This design was run with a modified .lib file in place of the original IHP SG13G2 PDK's. Gate delays, capacitances and power were changed (see the excerpt below), so these are not the results of the original IHP SG13G2. The PDK's .lef, .gds and wire RC files are unchanged.

[src/rtl/wb_arbiter.sv]
// Two-master, one-slave round-robin arbiter for the 8-bit register bus.
// Each grant covers exactly one transfer; a silent slave is aborted after TIMEOUT cycles.
module wb_arbiter #(
  parameter int TIMEOUT = 15,
  parameter int CNT_W   = 4
) (
  input  logic       clk_i,
  input  logic       rst_i,
  input  logic       m0_stb_i,
  input  logic       m0_we_i,
  input  logic [7:0] m0_adr_i,
  input  logic [7:0] m0_dat_i,
  output logic [7:0] m0_dat_o,
  output logic       m0_ack_o,
  output logic       m0_err_o,
  input  logic       m1_stb_i,
  input  logic       m1_we_i,
  input  logic [7:0] m1_adr_i,
  input  logic [7:0] m1_dat_i,
  output logic [7:0] m1_dat_o,
  output logic       m1_ack_o,
  output logic       m1_err_o,
  output logic       s_stb_o,
  output logic       s_we_o,
  output logic [7:0] s_adr_o,
  output logic [7:0] s_dat_o,
  input  logic [7:0] s_dat_i,
  input  logic       s_ack_i,
  output logic [1:0] gnt_o
);

  typedef enum logic [1:0] {IDLE, XFER, RESP} state_t;

  localparam logic [CNT_W-1:0] CNT_LAST = CNT_W'(TIMEOUT - 1);

  state_t           state, state_d;
  logic             last_gnt, last_gnt_d;
  logic [CNT_W-1:0] cnt, cnt_d;
  logic [7:0]       rdata, rdata_d;
  logic             stb_d, we_d;
  logic [7:0]       adr_d, dat_d;
  logic [1:0]       gnt_d;
  logic             ack0_d, ack1_d, err0_d, err1_d;
  logic             sel;

  always_ff @(posedge clk_i) begin
    if (rst_i) begin
      state    <= IDLE;
      last_gnt <= 1'b1;
      cnt      <= '0;
      rdata    <= '0;
      s_stb_o  <= 1'b0;
      s_we_o   <= 1'b0;
      s_adr_o  <= '0;
      s_dat_o  <= '0;
      gnt_o    <= '0;
      m0_ack_o <= 1'b0;
      m1_ack_o <= 1'b0;
      m0_err_o <= 1'b0;
      m1_err_o <= 1'b0;
    end else begin
      state    <= state_d;
      last_gnt <= last_gnt_d;
      cnt      <= cnt_d;
      rdata    <= rdata_d;
      s_stb_o  <= stb_d;
      s_we_o   <= we_d;
      s_adr_o  <= adr_d;
      s_dat_o  <= dat_d;
      gnt_o    <= gnt_d;
      m0_ack_o <= ack0_d;
      m1_ack_o <= ack1_d;
      m0_err_o <= err0_d;
      m1_err_o <= err1_d;
    end
  end

  // Both masters share one read-data register; only the granted one qualifies it.
  assign m0_dat_o = rdata;
  assign m1_dat_o = rdata;

  always_comb begin
    state_d    = state;
    last_gnt_d = last_gnt;
    cnt_d      = cnt;
    rdata_d    = rdata;
    stb_d      = s_stb_o;
    we_d       = s_we_o;
    adr_d      = s_adr_o;
    dat_d      = s_dat_o;
    gnt_d      = gnt_o;
    ack0_d     = 1'b0;
    ack1_d     = 1'b0;
    err0_d     = 1'b0;
    err1_d     = 1'b0;
    sel        = 1'b0;

    case (state)
      IDLE: begin
        if (m0_stb_i || m1_stb_i) begin
          // On a tie the master that was not served last wins.
          sel     = (m0_stb_i && m1_stb_i) ? ~last_gnt : m1_stb_i;
          we_d    = sel ? m1_we_i  : m0_we_i;
          adr_d   = sel ? m1_adr_i : m0_adr_i;
          dat_d   = sel ? m1_dat_i : m0_dat_i;
          gnt_d   = sel ? 2'b10 : 2'b01;
          stb_d   = 1'b1;
          cnt_d   = '0;
          state_d = XFER;
        end
      end

      XFER: begin
        if (s_ack_i) begin
          rdata_d = s_dat_i;
          stb_d   = 1'b0;
          ack0_d  = gnt_o[0];
          ack1_d  = gnt_o[1];
          state_d = RESP;
        end else if (cnt == CNT_LAST) begin
          rdata_d = 8'hFF;
          stb_d   = 1'b0;
          err0_d  = gnt_o[0];
          err1_d  = gnt_o[1];
          state_d = RESP;
        end else begin
          cnt_d = cnt + 1'b1;
        end
      end

      RESP: begin
        last_gnt_d = gnt_o[1];
        gnt_d      = 2'b00;
        state_d    = IDLE;
      end

      default: state_d = IDLE;
    endcase
  end

endmodule

[config.mk]
export PLATFORM = ihp-sg13g2
export DESIGN_NAME = wb_arbiter
export DESIGN_NICKNAME = d
export VERILOG_FILES = /design/src/rtl/wb_arbiter.sv
export SDC_FILE = /design/constraint.sdc
export NUM_CORES = 1
export LEC_CHECK = 0
export BUFFER_PORTS_ARGS = -buffer_cell sg13g2_buf_2
export CAP_MARGIN = 10
export CORE_MARGIN = 24
export CORE_UTILIZATION = 40
export CTS_CLUSTER_DIAMETER = 120
export DETAILED_ROUTE_END_ITERATION = 8
export GPL_TIMING_DRIVEN = 1
export LIB_FILES = /design/modified/sg13g2_stdcell_typ_1p20V_25C.lib
export PLACE_DENSITY = 0.68
export REMOVE_ABC_BUFFERS = 1
export SYNTH_ARGS = -nofsm -noshare
export SYNTH_HDL_FRONTEND = slang
export SYNTH_SLANG_ARGS = --single-unit
[constraint.sdc]
create_clock -name clk_i -period 1.11 [get_ports clk_i]
set_input_delay 0.111 -clock clk_i [delete_from_list [all_inputs] [get_ports clk_i]]
set_output_delay 0.111 -clock clk_i [all_outputs]
set_load 0.01 [all_outputs]
[ihp-sg13g2_excerpts/config.mk]
# Excerpt of ihp-sg13g2/config.mk
# The design's config.mk overrides what is set with ?=.
export DONT_USE_CELLS += \
sg13g2_lgcp_1 \
sg13g2_sighold \
sg13g2_slgcp_1 \
sg13g2_dfrbp_2
export IO_PLACER_V ?= Metal2
export IO_PLACER_H ?= Metal3
export CORE_MARGIN ?= 17.5
export PLACE_DENSITY ?= 0.65
export MIN_ROUTING_LAYER    ?= Metal2
export MAX_ROUTING_LAYER    ?= Metal5
[ihp-sg13g2_excerpts/tech.lef]
# Excerpt of ihp-sg13g2/lef/sg13g2_tech.lef
LAYER Metal2
  TYPE ROUTING ;
  DIRECTION VERTICAL ;
  PITCH 0.48 ;
  WIDTH 0.20 ;
END Metal2
LAYER Metal3
  TYPE ROUTING ;
  DIRECTION HORIZONTAL ;
  PITCH 0.42 ;
  WIDTH 0.20 ;
END Metal3
LAYER Metal4
  TYPE ROUTING ;
  DIRECTION VERTICAL ;
  PITCH 0.48 ;
  WIDTH 0.20 ;
END Metal4
LAYER Metal5
  TYPE ROUTING ;
  DIRECTION HORIZONTAL ;
  PITCH 0.42 ;
  WIDTH 0.20 ;
END Metal5
# Excerpt of ihp-sg13g2/lef/sg13g2_stdcell.lef
SITE CoreSite
  CLASS CORE ;
  SIZE 0.48 BY 3.78 ;
END CoreSite
[ihp-sg13g2_excerpts/setRC.tcl]
# Excerpt of ihp-sg13g2/setRC.tcl
# Resistance in kohm and capacitance in pF, per um of wire. Final timing uses extracted values instead.
set_layer_rc -layer Metal2 -resistance 2.53519E-03 -capacitance 1.69121E-04
set_layer_rc -layer Metal3 -resistance 1.54329E-03 -capacitance 1.82832E-04
set_layer_rc -layer Metal4 -resistance 6.31424E-04 -capacitance 1.66454E-04
set_layer_rc -layer Metal5 -resistance 6.84051E-04 -capacitance 8.57431E-05
set_wire_rc -signal -resistance 2.07259E-03 -capacitance 1.73072E-04
set_wire_rc -clock -resistance 2.48603E-03 -capacitance 1.44812E-04
[ihp-sg13g2_excerpts/modified/cells.lib]
/* modified .lib (not the original values) */
/* An excerpt, not the whole library; the values are the modified ones that the flow read. It holds,
   for a selection of cell families, the type with the most instances after synthesis of run 1. Some
   cells of the worst setup path after synthesis of run 1 are included. Some of that path's arcs
   have their delay table, with only the index points near the path's slews and loads. Of an arc's
   conditions, only those that set its delay on the path are kept. The other tables are samples, cut
   to their first index points. Everything else is left out. */
/* /design/modified/sg13g2_stdcell_typ_1p20V_25C.lib (modified) */
library (sg13g2_stdcell_typ_1p20V_25C) {
  delay_model : table_lookup;
  capacitive_load_unit (1,pf);
  leakage_power_unit : "1pW";
  time_unit : "1ns";
  voltage_unit : "1V";
  input_threshold_pct_fall : 50;
  input_threshold_pct_rise : 50;
  nom_voltage : 1.2;
  output_threshold_pct_fall : 50;
  output_threshold_pct_rise : 50;
  slew_lower_threshold_pct_fall : 20;
  slew_lower_threshold_pct_rise : 20;
  slew_upper_threshold_pct_fall : 80;
  slew_upper_threshold_pct_rise : 80;
  power_lut_template (POWER_7x7ds1) {
    variable_1 : input_transition_time;
    variable_2 : total_output_net_capacitance;
  }
  lu_table_template (TIMING_DELAY_7x7ds1) {
    variable_1 : input_net_transition;
    variable_2 : total_output_net_capacitance;
  }
  power_lut_template (passive_POWER_7x1ds1) {
    variable_1 : input_transition_time;
  }
  cell (sg13g2_a21oi_1) {
    area : 9.072;
    cell_leakage_power : 82.4234;
    pin (Y) {
      direction : "output";
      function : "!((A1*A2)+B1)";
      max_capacitance : 0.3;
      internal_power () {
        related_pin : "B1";
        rise_power (POWER_7x7ds1) {
          index_1 ("0.0186, 0.0966");
          index_2 ("0.001, 0.0234");
          values ( \
            "0.0039686, 0.00476042", \
            "0.00386341, 0.00432002" \
          );
        }
      }
    }
    pin (A1) {
      direction : "input";
      capacitance : 0.00217002;
      rise_capacitance : 0.00214986;
      fall_capacitance : 0.00219018;
    }
    pin (A2) {
      direction : "input";
      capacitance : 0.00219563;
      rise_capacitance : 0.00222899;
      fall_capacitance : 0.00216228;
    }
    pin (B1) {
      direction : "input";
      capacitance : 0.00207237;
      rise_capacitance : 0.00212314;
      fall_capacitance : 0.00202161;
    }
  }
  cell (sg13g2_a221oi_1) {
    area : 14.5152;
    pin (Y) {
      direction : "output";
      function : "!((A1*A2)+(B1*B2)+C1)";
      max_capacitance : 0.3;
      timing () {
        related_pin : "A2";
        timing_sense : negative_unate;
        timing_type : combinational;
        when : "(A1 * B1 * !B2 * !C1)";
        cell_rise (TIMING_DELAY_7x7ds1) {
          index_1 ("0.0186, 0.0966");
          index_2 ("0.001, 0.0234, 0.039");
          values ( \
            "0.111504, 0.299182, 0.428178", \
            "0.139955, 0.328815, 0.458006" \
          );
        }
      }
    }
    pin (A1) {
      direction : "input";
      capacitance : 0.00213592;
      rise_capacitance : 0.0021177;
      fall_capacitance : 0.00215413;
    }
    pin (A2) {
      direction : "input";
      capacitance : 0.00216178;
      rise_capacitance : 0.00219655;
      fall_capacitance : 0.00212702;
    }
    pin (B1) {
      direction : "input";
      capacitance : 0.00210566;
      rise_capacitance : 0.00209967;
      fall_capacitance : 0.00211165;
    }
    pin (B2) {
      direction : "input";
      capacitance : 0.00217482;
      rise_capacitance : 0.00222138;
      fall_capacitance : 0.00212828;
    }
    pin (C1) {
      direction : "input";
      capacitance : 0.00205625;
      rise_capacitance : 0.00211203;
      fall_capacitance : 0.00200047;
    }
  }
  cell (sg13g2_and2_1) {
    area : 9.072;
    cell_leakage_power : 82.566;
    pin (X) {
      direction : "output";
      function : "(A*B)";
      max_capacitance : 0.3;
      timing () {
        related_pin : "A";
        timing_sense : positive_unate;
        timing_type : combinational;
        cell_rise (TIMING_DELAY_7x7ds1) {
          index_1 ("0.0186, 0.0966, 0.174");
          index_2 ("0.001, 0.0234, 0.039");
          values ( \
            "0.0404415, 0.0824, 0.109059", \
            "0.0600772, 0.102629, 0.129242", \
            "0.0729627, 0.116019, 0.142769" \
          );
        }
      }
    }
    pin (A) {
      direction : "input";
      capacitance : 0.0019832;
      rise_capacitance : 0.00198461;
      fall_capacitance : 0.00198178;
    }
    pin (B) {
      direction : "input";
      capacitance : 0.00197817;
      rise_capacitance : 0.00201981;
      fall_capacitance : 0.00193654;
    }
  }
  cell (sg13g2_buf_1) {
    area : 7.2576;
    cell_leakage_power : 86.0473;
    pin (X) {
      direction : "output";
      function : "A";
      max_capacitance : 0.3;
    }
    pin (A) {
      direction : "input";
      capacitance : 0.00224076;
      rise_capacitance : 0.0022698;
      fall_capacitance : 0.00221171;
    }
  }
  cell (sg13g2_buf_4) {
    area : 14.5152;
    pin (X) {
      direction : "output";
      function : "A";
      max_capacitance : 1.2;
      timing () {
        related_pin : "A";
        timing_sense : positive_unate;
        timing_type : combinational;
        cell_fall (TIMING_DELAY_7x7ds1) {
          index_1 ("0.0186, 0.0966");
          index_2 ("0.001, 0.0936, 0.156");
          values ( \
            "0.0374668, 0.0759876, 0.0972354", \
            "0.0599071, 0.099033, 0.120375" \
          );
        }
      }
    }
    pin (A) {
      direction : "input";
      capacitance : 0.00366513;
      rise_capacitance : 0.00382061;
      fall_capacitance : 0.00350966;
    }
  }
  cell (sg13g2_dfrbpq_1) {
    area : 48.9888;
    cell_leakage_power : 347.151;
    pin (Q) {
      direction : "output";
      function : "IQ";
      max_capacitance : 0.3;
      timing () {
        related_pin : "CLK";
        timing_sense : non_unate;
        timing_type : rising_edge;
        cell_rise (TIMING_DELAY_7x7ds1) {
          index_1 ("0.0186, 0.0966, 0.174");
          index_2 ("0.001, 0.0234, 0.039");
          values ( \
            "0.103166, 0.146227, 0.174816", \
            "0.127963, 0.171403, 0.200068", \
            "0.144904, 0.188265, 0.216923" \
          );
        }
      }
    }
    pin (CLK) {
      direction : "input";
      capacitance : 0.00216035;
      rise_capacitance : 0.00231609;
      fall_capacitance : 0.00197865;
      internal_power () {
        rise_power (passive_POWER_7x1ds1) {
          index_1 ("0.0186, 0.0966");
          values ( \
            "0.0114887, 0.0110869" \
          );
        }
      }
    }
    pin (D) {
      direction : "input";
      capacitance : 0.0011073;
      rise_capacitance : 0.00109943;
      fall_capacitance : 0.00111518;
    }
    pin (RESET_B) {
      direction : "input";
      capacitance : 0.00396759;
      rise_capacitance : 0.00397534;
      fall_capacitance : 0.00396114;
    }
    ff (IQ,IQN) {
      clear : "RESET_B'";
      clocked_on : "CLK";
      next_state : "D";
    }
  }
  cell (sg13g2_inv_1) {
    area : 5.4432;
    cell_leakage_power : 68.0435;
    pin (Y) {
      direction : "output";
      function : "!(A)";
      max_capacitance : 0.3;
      timing () {
        related_pin : "A";
        timing_sense : negative_unate;
        timing_type : combinational;
        cell_rise (TIMING_DELAY_7x7ds1) {
          index_1 ("0.0186, 0.0966, 0.174");
          index_2 ("0.001, 0.0234, 0.039");
          values ( \
            "0.0117219, 0.0483912, 0.0730381", \
            "0.022705, 0.072606, 0.0982349", \
            "0.0281918, 0.0917871, 0.120405" \
          );
        }
      }
    }
    pin (A) {
      direction : "input";
      capacitance : 0.0026954;
      rise_capacitance : 0.00274405;
      fall_capacitance : 0.00264677;
    }
  }
  cell (sg13g2_mux2_1) {
    area : 18.144;
    cell_leakage_power : 155.194;
    pin (X) {
      direction : "output";
      function : "(!S*A0)+(S*A1)";
      max_capacitance : 0.3;
      timing () {
        related_pin : "A0";
        timing_sense : positive_unate;
        timing_type : combinational;
        cell_rise (TIMING_DELAY_7x7ds1) {
          index_1 ("0.0186, 0.0966");
          index_2 ("0.001, 0.0234");
          values ( \
            "0.0521009, 0.0986729", \
            "0.0755211, 0.122313" \
          );
        }
      }
    }
    pin (A0) {
      direction : "input";
      capacitance : 0.00230786;
      rise_capacitance : 0.0023431;
      fall_capacitance : 0.00227261;
    }
    pin (A1) {
      direction : "input";
      capacitance : 0.00239423;
      rise_capacitance : 0.00242933;
      fall_capacitance : 0.00235913;
    }
    pin (S) {
      direction : "input";
      capacitance : 0.00419176;
      rise_capacitance : 0.00423017;
      fall_capacitance : 0.00415334;
    }
  }
  cell (sg13g2_nand3_1) {
    area : 9.072;
    cell_leakage_power : 96.7751;
    pin (Y) {
      direction : "output";
      function : "!(A*B*C)";
      max_capacitance : 0.3;
      timing () {
        related_pin : "A";
        timing_sense : negative_unate;
        timing_type : combinational;
        cell_fall (TIMING_DELAY_7x7ds1) {
          index_1 ("0.0186, 0.0966");
          index_2 ("0.001, 0.0234");
          values ( \
            "0.0373402, 0.153207", \
            "0.0590075, 0.184519" \
          );
        }
      }
      internal_power () {
        related_pin : "C";
        rise_power (POWER_7x7ds1) {
          index_1 ("0.0186, 0.0966");
          index_2 ("0.001, 0.0234, 0.039");
          values ( \
            "0.00349256, 0.00351025, 0.00345143", \
            "0.00317727, 0.00335181, 0.0033432" \
          );
        }
      }
    }
    pin (A) {
      direction : "input";
      capacitance : 0.00308135;
      rise_capacitance : 0.00311984;
      fall_capacitance : 0.00304287;
    }
    pin (B) {
      direction : "input";
      capacitance : 0.00322015;
      rise_capacitance : 0.00333295;
      fall_capacitance : 0.00310735;
    }
    pin (C) {
      direction : "input";
      capacitance : 0.00318771;
      rise_capacitance : 0.00331727;
      fall_capacitance : 0.00305816;
    }
  }
  cell (sg13g2_nor2_1) {
    area : 7.2576;
    cell_leakage_power : 48.0956;
    pin (Y) {
      direction : "output";
      function : "!(A+B)";
      max_capacitance : 0.3;
    }
    pin (A) {
      direction : "input";
      capacitance : 0.00316231;
      rise_capacitance : 0.00313267;
      fall_capacitance : 0.00319195;
    }
    pin (B) {
      direction : "input";
      capacitance : 0.00303582;
      rise_capacitance : 0.00311248;
      fall_capacitance : 0.00295915;
    }
  }
  cell (sg13g2_nor2_2) {
    area : 10.8864;
    pin (Y) {
      direction : "output";
      function : "!(A+B)";
      max_capacitance : 0.3;
      timing () {
        related_pin : "B";
        timing_sense : negative_unate;
        timing_type : combinational;
        cell_rise (TIMING_DELAY_7x7ds1) {
          index_1 ("0.0186, 0.0966, 0.174");
          index_2 ("0.001, 0.0234, 0.039");
          values ( \
            "0.0205002, 0.0655494, 0.0956835", \
            "0.034046, 0.0879397, 0.118751", \
            "0.0410164, 0.106665, 0.140201" \
          );
        }
      }
    }
    pin (A) {
      direction : "input";
      capacitance : 0.00603545;
      rise_capacitance : 0.0059879;
      fall_capacitance : 0.006083;
    }
    pin (B) {
      direction : "input";
      capacitance : 0.00582849;
      rise_capacitance : 0.00598116;
      fall_capacitance : 0.00567581;
    }
  }
  cell (sg13g2_o21ai_1) {
    area : 9.072;
    cell_leakage_power : 129.173;
    pin (Y) {
      direction : "output";
      function : "!((A1+A2)*B1)";
      max_capacitance : 0.3;
      timing () {
        related_pin : "A2";
        timing_sense : negative_unate;
        timing_type : combinational;
        cell_fall (TIMING_DELAY_7x7ds1) {
          index_1 ("0.0186, 0.0966");
          index_2 ("0.001, 0.0234");
          values ( \
            "0.0361766, 0.122979", \
            "0.0575604, 0.155242" \
          );
        }
      }
    }
    pin (A1) {
      direction : "input";
      capacitance : 0.00286582;
      rise_capacitance : 0.00294455;
      fall_capacitance : 0.00278708;
    }
    pin (A2) {
      direction : "input";
      capacitance : 0.00283951;
      rise_capacitance : 0.00299841;
      fall_capacitance : 0.00268061;
    }
    pin (B1) {
      direction : "input";
      capacitance : 0.00272819;
      rise_capacitance : 0.00280468;
      fall_capacitance : 0.00265169;
    }
  }
  cell (sg13g2_or2_1) {
    area : 9.072;
    cell_leakage_power : 66.6391;
    pin (X) {
      direction : "output";
      function : "(A+B)";
      max_capacitance : 0.3;
      timing () {
        related_pin : "A";
        timing_sense : positive_unate;
        timing_type : combinational;
        cell_rise (TIMING_DELAY_7x7ds1) {
          index_1 ("0.0186, 0.0966");
          index_2 ("0.001, 0.0234");
          values ( \
            "0.0310017, 0.0672876", \
            "0.0514417, 0.0880154" \
          );
        }
      }
    }
    pin (A) {
      direction : "input";
      capacitance : 0.00219719;
      rise_capacitance : 0.00218878;
      fall_capacitance : 0.00220559;
    }
    pin (B) {
      direction : "input";
      capacitance : 0.00204444;
      rise_capacitance : 0.00209057;
      fall_capacitance : 0.00199829;
    }
  }
  cell (sg13g2_tiehi) {
    area : 7.2576;
    cell_leakage_power : 30.775;
    pin (L_HI) {
      direction : "output";
      function : "1";
    }
  }
}
(results with the modified .lib)
# Use of the excerpt's cells after synthesis of run 1
# synth_cell_usage
lib_cell	count	area_um2
dfrbpq_1	39	1910.6
a21oi_1	24	217.7
nand3_1	22	199.6
inv_1	20	108.9
buf_1	15	108.9
a221oi_1	9	130.6
nor2_1	8	58.1
o21ai_1	6	54.4
and2_1	3	27.2
or2_1	3	27.2
mux2_1	1	18.1
buf_4	1	14.5
nor2_2	1	10.9
tiehi	1	7.3
other types (9)	44	433.0
all cells	197	3326.9

# Cell delays on the worst setup path before layout of run 1
# No wires, ideal clock.
# synth_launch
kind	register -> register
launch_clock_arrival_ns	0.0000
# synth_arcs
lib_cell	arc	edges	in_slew_ns	fanout	load_cap_pF	cell_delay_ns
dfrbpq_1	CLK to Q	rise to rise	0.0000	6	0.0184	0.1306
nand3_1	A to Y	rise to fall	0.0554	3	0.0111	0.1019
nor2_2	B to Y	fall to rise	0.1003	3	0.0090	0.0538
o21ai_1	A2 to Y	rise to fall	0.0450	1	0.0035	0.0536
buf_4	A to X	fall to fall	0.0382	10	0.0220	0.0518
a221oi_1	A2 to Y	fall to rise	0.0193	1	0.0011	0.1126
# synth_capture
arrival_time_ns	0.5044
required_ns	1.0210
path_slack_ns	0.5167

(results with the modified .lib)
==> impl_metrics.tcl, run 1 <==
set metrics [dict create \
    criticalPathCategory "reg2reg" \
    antenna_found_initial 0 \
    worst-path-max-fanout 8 \
    drt_pre_antenna_iters 4 \
    cts_buffer_depth 2 \
    max_slew_margin 0.9341 \
    initialDrtViolationCount 105 \
    power.density_mw_per_mm2 744.5 \
    path_clk_slew_ps 20 \
    syn_inst 197 \
    p_sw_frac 0.1516 \
    yosysWarnings 1 \
    required_ps 1140 \
    min_path_type "in2reg" \
    grt_use_total 0.05877 \
    cts_hold_buf 0 \
    drv_fanout 0 \
    hpwl_um 6618 \
    cts_tree "built" \
    clock_latency_ps 120 \
    vias 1694 \
    p_seq_frac 0.644 \
    fin_skew_ps 3.161 \
    grt_pass1_wl_um 12320 \
    core_area_mm2 0.007929 \
    routedWlPerCell_um 24.96 \
    p_leak_uw 0.1378 \
    pwr-share-clk 0.222 \
    fillCellCount 451 \
    io_buffers 86 \
    rsz0062_at_grt "false" \
    syn_avg_cell_area_um2 16.89 \
    cts_root_buffer "buf_4" \
    tightest_slew_ps 165.3 \
    period_share 0.6830 \
    tap_cells 0 \
    crit_path_end_kind "flop" \
    fmax_mhz 1319 \
    max-vdd-ir-drop_v 0.007668 \
    gp_congestion 0.5343 \
    start_util 0.4197 \
    cts-htree-levels 3 \
    cts_resized 0 \
    routed_wl_um 8086 \
    grt_start_max_net_pins 9 \
    cts.sinks 39 \
    syn_to_final_growth_pct 33.92 \
    grt_pass1_vias 1832 \
    min_period_ps 758.1 \
    hold_violations 0 \
    power_frac_comb 0.133 \
    final_core_util 0.5620 \
    outcome "complete, no violations" \
    fin_nets 372 \
    drv_slew 0 \
    drcViolationCount 0 \
    startpoint_type "flop" \
    rows 23 \
    ys_seq_elements 39 \
    layout-drive-gt1-share 0.3056 \
    postRouteAntennaNets 0 \
    grt_remaining_overflow 0 \
    syn_area_mm2 0.003328 \
    die_w_um 139.2 \
    maxCapViolCount 0 \
    viasPerCell 5.228 \
    io_pins 87 \
    totalPowerFinal_uw 3318 \
    ys_types 23 \
    p_int_uw 2815 \
    postCtsSetupBuffers 0 \
    setup_tns_ps 0 \
    switching_power_uw 502.8 \
    dieHeight_um 139.2 \
    die_area_mm2 0.01938 \
    yosysSeqAreaShare 0.5743 \
    n_antenna_cell 0 \
    setup_viol 0 \
    cts_buffers 9 \
    cp.arrival_ps 790 \
]
power by group through the flow:
stage	logic, uW	clock network (uW)	registers, uW
6_report	442	737	2140
5_1_grt	486	813	2150
4_1_cts	445	755	2140
3_5_place_dp	443	0	2150
3_3_place_gp	441	0	2150
2_1_floorplan	169	0	2170
stage by stage:
step                hold slack, ps  instance area, um^2  setup slack [ps]  cells
finish                       103.9                 4456             351.9    324
detailed placement           202.5                 4318             355.8    314
CTS                          97.37                 4456             345.4    324
global placement             197.4                 4318             373.6    314
floorplan                    144.6                 3435             447.5    214
global route                 98.92                 4456             270.8    324
cell usage after synthesis (all sizes together):
master	instances	area (um^2)
or2	3	27.22
mux2	1	18.14
nand2	6	43.55
tiehi	1	7.258
dfrbpq	39	1911
a221oi	9	130.6
inv	20	108.9
and3	1	12.70
and2	3	27.22
a21oi	24	217.7
o21ai	6	54.43
a22oi	18	195.3
nor3	4	36.29
nor2	9	68.95
nand3	22	199.6
nand2b	5	50.80
nor2b	5	48.99
buf	21	168.7
cell families (layout without fill, tap and decap cells):
family | after synthesis | count (layout) | share of synthesized area
simple gates | 58 | 58 | 0.1549
flops | 39 | 39 | 0.5743
compound gates | 57 | 57 | 0.1798
other cells | 1 | 39 | 0.002181
buf+inv | 41 | 130 | 0.08344
mux | 1 | 1 | 0.005454
layer usage:
| layer | track usage | up-vias | wire length, um |
|---|---|---|---|
| Metal1 | - | 926 | - |
| Metal2 | 0.1595 | 742 | 4642 |
| Metal3 | 0.08451 | 26 | 3244 |
| Metal4 | 0 | 0 | 200 |
| Metal5 | 0 | - | 0 |
worst paths after layout:
check	startpoint	end	slack, ps	depth (start not counted)
hold / removal	s_dat_i[1]	m0_dat_o[1]	100	3
setup / recovery	cnt[1]	m0_dat_o[2]	350	5
setup reg to reg	cnt[1]	m0_dat_o[2]	350	5
hold reg to reg	m0_dat_o[4]	m0_dat_o[4]	200	2
worst max-delay path: stages (launching register included):
cell and delay, ps:
dfrbpq_1 150, nand3_1 120, nor2_2 60, o21ai_1 100, buf_1 90, a221oi_1 140
registers in the layout, summed over array words and instances (netlist names):
register,cells
m0_dat_o,8
s_adr_o,8
s_dat_o,8
cnt,4
gnt_o,2
state,2
last_gnt,1
m0_ack_o,1
m0_err_o,1
m1_ack_o,1
m1_err_o,1
s_stb_o,1
s_we_o,1
layout make-up:
type	instances	area, um^2	share of cell area
Tie cell	39	283.0	0.06352
Multi-Input combinational cell	116	1132	0.2541
Sequential cell	39	1911	0.4287
Inverter	20	108.9	0.02443
Clock buffer	10	137.9	0.03094
Timing Repair Buffer	100	883.6	0.1983
cell usage in the layout, fill, tap and decap left out:
master / instances
mux2_1: 1
dfrbpq_1: 39
nor2_1: 8
nand2_1: 6
a22oi_1: 18
a221oi_1: 9
nand3_1: 22
inv_1: 20
buf_4: 9
nor2b_2: 1
nor3_1: 4
a21oi_1: 24
and3_1: 1
nor2b_1: 4
or2_1: 3
o21ai_1: 6
buf_1: 14
and2_1: 3
tiehi: 39
buf_2: 87
nand2b_1: 4
nand2b_2: 1
nor2_2: 1
Power figures use the tool's default switching activity.
==> run 2: changes to the inputs <==
==> constraint.sdc (replaced) <==
create_clock -name clk_i -period 0.8 [get_ports clk_i]
set_input_delay 0.08 -clock clk_i [delete_from_list [all_inputs] [get_ports clk_i]]
set_output_delay 0.08 -clock clk_i [all_outputs]
set_load 0.01 [all_outputs]
(results with the modified .lib)
==> run 2 against run 1 <==
Effect of this change: sequential share of layout area decreased by 0.52 points; first-iteration DRC count is 14% lower; fmax fell by 0.29%.
==> impl_metrics.tcl, run 2 (synthesis gave the netlist of run 1 again) <==
set metrics [dict create \
    p_leak_uw 0.1366 \
    final_core_util 0.5689 \
    grt_pass1_wl_um 12220 \
    drt_pre_antenna_iters 4 \
    cp.arrival_ps 790 \
    reg2reg_to "m0_dat_o[3]" \
    grt_use_total 0.05903 \
    dieHeight_um 139.2 \
    path_clk_slew_ps 20 \
    slowest_stage "dfrbpq_1" \
    initialDrtViolationCount 90 \
    cts_tree "built" \
    max-vdd-ir-drop_v 0.006698 \
    tightest_slew_ps 222.4 \
    tap_cells 0 \
    fmax_mhz 1315 \
    ff_latch_area_mm2 0.001911 \
    hpwl_um 6648 \
    antenna_found_initial 0 \
    criticalPathCategory "reg2reg" \
    holdPathStages 2 \
    worstReg2RegStart "cnt[1]" \
    outcome "complete, no violations" \
    crit_chain "nand3_1 -> nor2_2 -> o21ai_1 -> buf_1 -> a221oi_1" \
    start_util 0.4197 \
    cts_root_buffer "buf_4" \
    gp_congestion 0.5160 \
    cts_hold_buf 0 \
    n_antenna_cell 0 \
    hold_start "rst_i" \
    required_ps 830 \
    viasPerCell 5.301 \
    routed_wl_um 8324 \
    drv_slew 0 \
    drcViolationCount 0 \
    ff2ff_setup_slack_ps 40 \
    hold_violations 0 \
    setup_tns_ps 0 \
    cts.sinks 39 \
    cts_buffers 9 \
    clock_latency_ps 120 \
    dpl_cell_area_mm2 0.004365 \
    maxCapViolCount 0 \
    worst-path-max-fanout 8 \
    min_period_ps 760.3 \
    die_w_um 139.2 \
    max_slew_margin 0.9113 \
    grt_start_max_net_pins 9 \
    io_pins 87 \
    routedWlPerCell_um 25.30 \
    drv_fanout 0 \
    syn_to_final_growth_pct 35.55 \
    grt_remaining_overflow 0 \
    slowest_delay_ps 150 \
    grt_pass1_vias 1765 \
    fin_skew_ps 3.155 \
    crit_path_end_kind "flop" \
    postRouteAntennaNets 0 \
    cts_buffer_depth 2 \
    stdcell_area_mm2 0.004511 \
    final_cell_mix "buf_2 (88), dfrbpq_1 (39), tiehi (39), a21oi_1 (24), nand3_1 (22)" \
    io_buffers 86 \
    totalPowerFinal_uw 4626 \
    critical_path.top_delay_family "compound AO/OA/AOI/OAI gates" \
    pre_cts_slack_ps 64.53 \
    layout-drive-gt1-share 0.3070 \
    fillCellCount 458 \
    startpoint_type "flop" \
    power.density_mw_per_mm2 1026 \
    setup_viol 0 \
    fin_nets 377 \
    worst_slack_ps 39.74 \
    min_to "s_dat_o[0]" \
    period_share 0.9503 \
    r2r_cells 5 \
    vias 1744 \
    die_area_mm2 0.01938 \
    cts-htree-levels 3 \
    rows 23 \
    min_path_type "in2reg" \
    final_common_cell "buf_2" \
    multi_input_area_mm2 0.001132 \
    core_area_mm2 0.007929 \
    worst-path-buf-inv 1 \
]
[run 2: changes by cell type in the layout (fill, tap and decap cells not counted)]
cell | before | now
buf_1 | 14 | 17
buf_8 | 0 | 1
buf_2 | 87 | 88
[run 2: worst max-delay path by stage]
stage / endpoint / depth (start not counted) / from
after floorplan: s_adr_o[0] / 4 / state[1]
after global routing: m0_dat_o[0] / 5 / cnt[1]
final: m0_dat_o[3] / 5 / cnt[1]
after CTS: m0_dat_o[3] / 5 / cnt[1]
after global placement: m0_dat_o[5] / 5 / cnt[1]
after detailed placement: m0_dat_o[0] / 5 / cnt[1]
[run 2: per-layer routing]
metal   track usage  routed length [um]  up-vias
Metal1            -                   -      943
Metal2       0.1603                4889      773
Metal3      0.08487                3292       26
Metal4            0                 128        2
Metal5            0                  14        -
[run 2: worst register-to-register path, stage by stage, from the launching register on]
cell	delay (ps)
dfrbpq_1	150
nand3_1	120
nor2_2	70
o21ai_1	90
buf_1	90
a221oi_1	150
[run 2: metrics by stage]
step | hold slack, ps | instances
after floorplan | 113.6 | 214
after global placement | 193.0 | 318
after CTS | 59.73 | 328
after global routing | 59.43 | 329
after detailed placement | 195.2 | 318
final | 66.67 | 329
[run 2: cell type report]
| cell class | instances | area share |
|---|---|---|
| Tie cell | 39 | 0.06275 |
| Multi-Input combinational cell | 116 | 0.2510 |
| Sequential cell | 39 | 0.4236 |
| Inverter | 20 | 0.02414 |
| Clock buffer | 10 | 0.03057 |
| Timing Repair Buffer | 105 | 0.2080 |
[run 2: where the power goes]
group | total (uW) | switching, uW | internal (uW)
Clock | 1020 | 385 | 636
Combinational | 641 | 269 | 371
Sequential | 2960 | 48.4 | 2920
Total | 4630 | 702 | 3920
[run 2: repair_timing]
action,4_1_cts,5_1_grt
setup buffers,0,1
gates resized for setup,0,0
setup endpoints to repair,0,6
==> run 3: changes to the inputs <==
--- a/config.mk
+++ b/config.mk
@@ -13,7 +13,7 @@
 export DETAILED_ROUTE_END_ITERATION = 8
 export GPL_TIMING_DRIVEN = 1
 export LIB_FILES = /design/modified/sg13g2_stdcell_typ_1p20V_25C.lib
-export PLACE_DENSITY = 0.68
+export PLACE_DENSITY = 0.71
 export REMOVE_ABC_BUFFERS = 1
 export SYNTH_ARGS = -nofsm -noshare
 export SYNTH_HDL_FRONTEND = slang
(results with the modified .lib)
==> run 3 against run 2 <==
Effect of this change: die area is the same; sequential cell count unchanged; setup slack improved by 24 ps; utilization down 0.069 points; register-to-register slack improved by 20 ps; cell count up 0.30%; critical endpoint is now m0_dat_o[1]; largest cell class unchanged; largest power group unchanged.
==> impl_metrics.tcl, run 3 (synthesis gave the netlist of run 1 again) <==
set metrics [dict create \
    power.density_mw_per_mm2 1024 \
    routedWlPerCell_um 24.03 \
    crit_path_end_kind "flop" \
    initialDrtViolationCount 100 \
    viasPerCell 5.103 \
    setup_tns_ps 0 \
    dieHeight_um 139.2 \
    slowest_stage "a221oi_1" \
    n_antenna_cell 0 \
    criticalPathCategory "reg2reg" \
    core_area_mm2 0.007929 \
    cts_resized 0 \
    holdPathStages 2 \
    antenna_found_initial 0 \
    grt_pass1_wl_um 12090 \
    grt_use_total 0.05737 \
    syn_to_final_growth_pct 35.39 \
    drt_pre_antenna_iters 5 \
    gp_congestion 0.5054 \
    worst-path-buf-inv 1 \
    postRouteAntennaNets 0 \
    rsz0062_at_grt "false" \
    max-vdd-ir-drop_v 0.008162 \
    crit_chain "nand3_1 -> nor2_2 -> o21ai_1 -> buf_1 -> a221oi_1" \
    die_w_um 139.2 \
    rows 23 \
    hpwl_um 6505 \
    r2r_cells 5 \
    drv_slew 0 \
    maxCapViolCount 0 \
    cts.sinks 39 \
    slowest_delay_ps 160 \
    cts_hold_buf 0 \
    cts-htree-levels 3 \
    fillCellCount 493 \
    critical_path.top_delay_family "compound AO/OA/AOI/OAI gates" \
    stdcell_area_mm2 0.004505 \
    routed_wl_um 7931 \
    path_clk_slew_ps 20 \
    min_path_type "in2reg" \
    io_pins 87 \
    postCtsSetupBuffers 0 \
    worstReg2RegStart "cnt[1]" \
    drv_fanout 0 \
    hold_start "rst_i" \
    multi_input_area_mm2 0.001132 \
    hold_violations 0 \
    dpl_cell_area_mm2 0.004360 \
    cts_buffers 9 \
    period_share 0.9205 \
    ff_latch_area_mm2 0.001911 \
    min_to "s_adr_o[0]" \
    reg2reg_to "m0_dat_o[1]" \
    clock_latency_ps 120 \
    final_common_cell "buf_2" \
    fin_skew_ps 3.095 \
    fmax_mhz 1358 \
    grt_pass1_vias 1805 \
    p_leak_uw 0.1326 \
    cp.arrival_ps 760 \
    die_area_mm2 0.01938 \
    min_period_ps 736.4 \
    tap_cells 0 \
    worst-path-max-fanout 8 \
    outcome "complete, no violations" \
    setup_viol 0 \
    drcViolationCount 0 \
    startpoint_type "flop" \
    cts_tree "built" \
    tightest_slew_ps 132.5 \
    vias 1684 \
    io_buffers 86 \
    layout-drive-gt1-share 0.3091 \
    cts_root_buffer "buf_4" \
    cts_buffer_depth 2 \
    final_cell_mix "buf_2 (90), dfrbpq_1 (39), tiehi (39), a21oi_1 (24), nand3_1 (22)" \
    required_ps 830 \
    grt_remaining_overflow 0 \
    fin_nets 378 \
    ff2ff_setup_slack_ps 60 \
    start_util 0.4197 \
    grt_start_max_net_pins 9 \
    max_slew_margin 0.9471 \
]
==> run 3: cell count changes in the layout (fill, tap and decap cells not counted) <==
cell,delta
buf_8,-1
buf_2,+2
==> run 3: layout make-up <==
| type | count | area share |
|---|---|---|
| multi-input cells | 116 | 0.2513 |
| repair buffers | 106 | 0.2070 |
| tie cells | 39 | 0.06283 |
| inverters | 20 | 0.02416 |
| flip-flops and latches | 39 | 0.4241 |
| clock buffers | 10 | 0.03061 |
==> run 3: worst max-delay path by stage <==
stage | from | slack, ps | end | depth (start not counted)
2_1_floorplan | state[1] | 140 | s_adr_o[0] | 4
3_3_place_gp | cnt[1] | 110 | m0_dat_o[1] | 5
3_5_place_dp | cnt[1] | 60 | m0_dat_o[1] | 5
4_1_cts | cnt[1] | 50 | m0_dat_o[1] | 5
5_1_grt | cnt[1] | 5 | m0_dat_o[1] | 5
6_report | cnt[1] | 60 | m0_dat_o[1] | 5
==> run 3: stage by stage <==
step | power (uW) | std cells | hold WS [ps] | setup slack (ps) | utilization
2_1_floorplan | 3239 | 214 | 113.6 | 137.5 | -
3_3_place_gp | 3608 | 319 | 192.9 | 106.4 | 0.5499
3_5_place_dp | 3616 | 319 | 191.5 | 58.87 | 0.5499
4_1_cts | 4645 | 329 | 61.15 | 47.18 | 0.5673
5_1_grt | 4792 | 330 | 54.23 | 4.880 | 0.5682
6_report | 4614 | 330 | 62.14 | 63.60 | 0.5682
==> run 3: where the power goes <==
| part | total [uW] | internal [uW] | switching [uW] |
|---|---|---|---|
| logic | 630 | 367 | 264 |
| registers | 2960 | 2920 | 48.5 |
| clock network | 1020 | 636 | 383 |
| total | 4610 | 3920 | 695 |
==> run 3: layer usage <==
metal | wire [um] | GRT usage | vias up
Metal1 | - | - | 942
Metal2 | 4700 | 0.1586 | 725
Metal3 | 3160 | 0.08034 | 17
Metal4 | 69 | 0 | 0
Metal5 | 0 | 0 | -
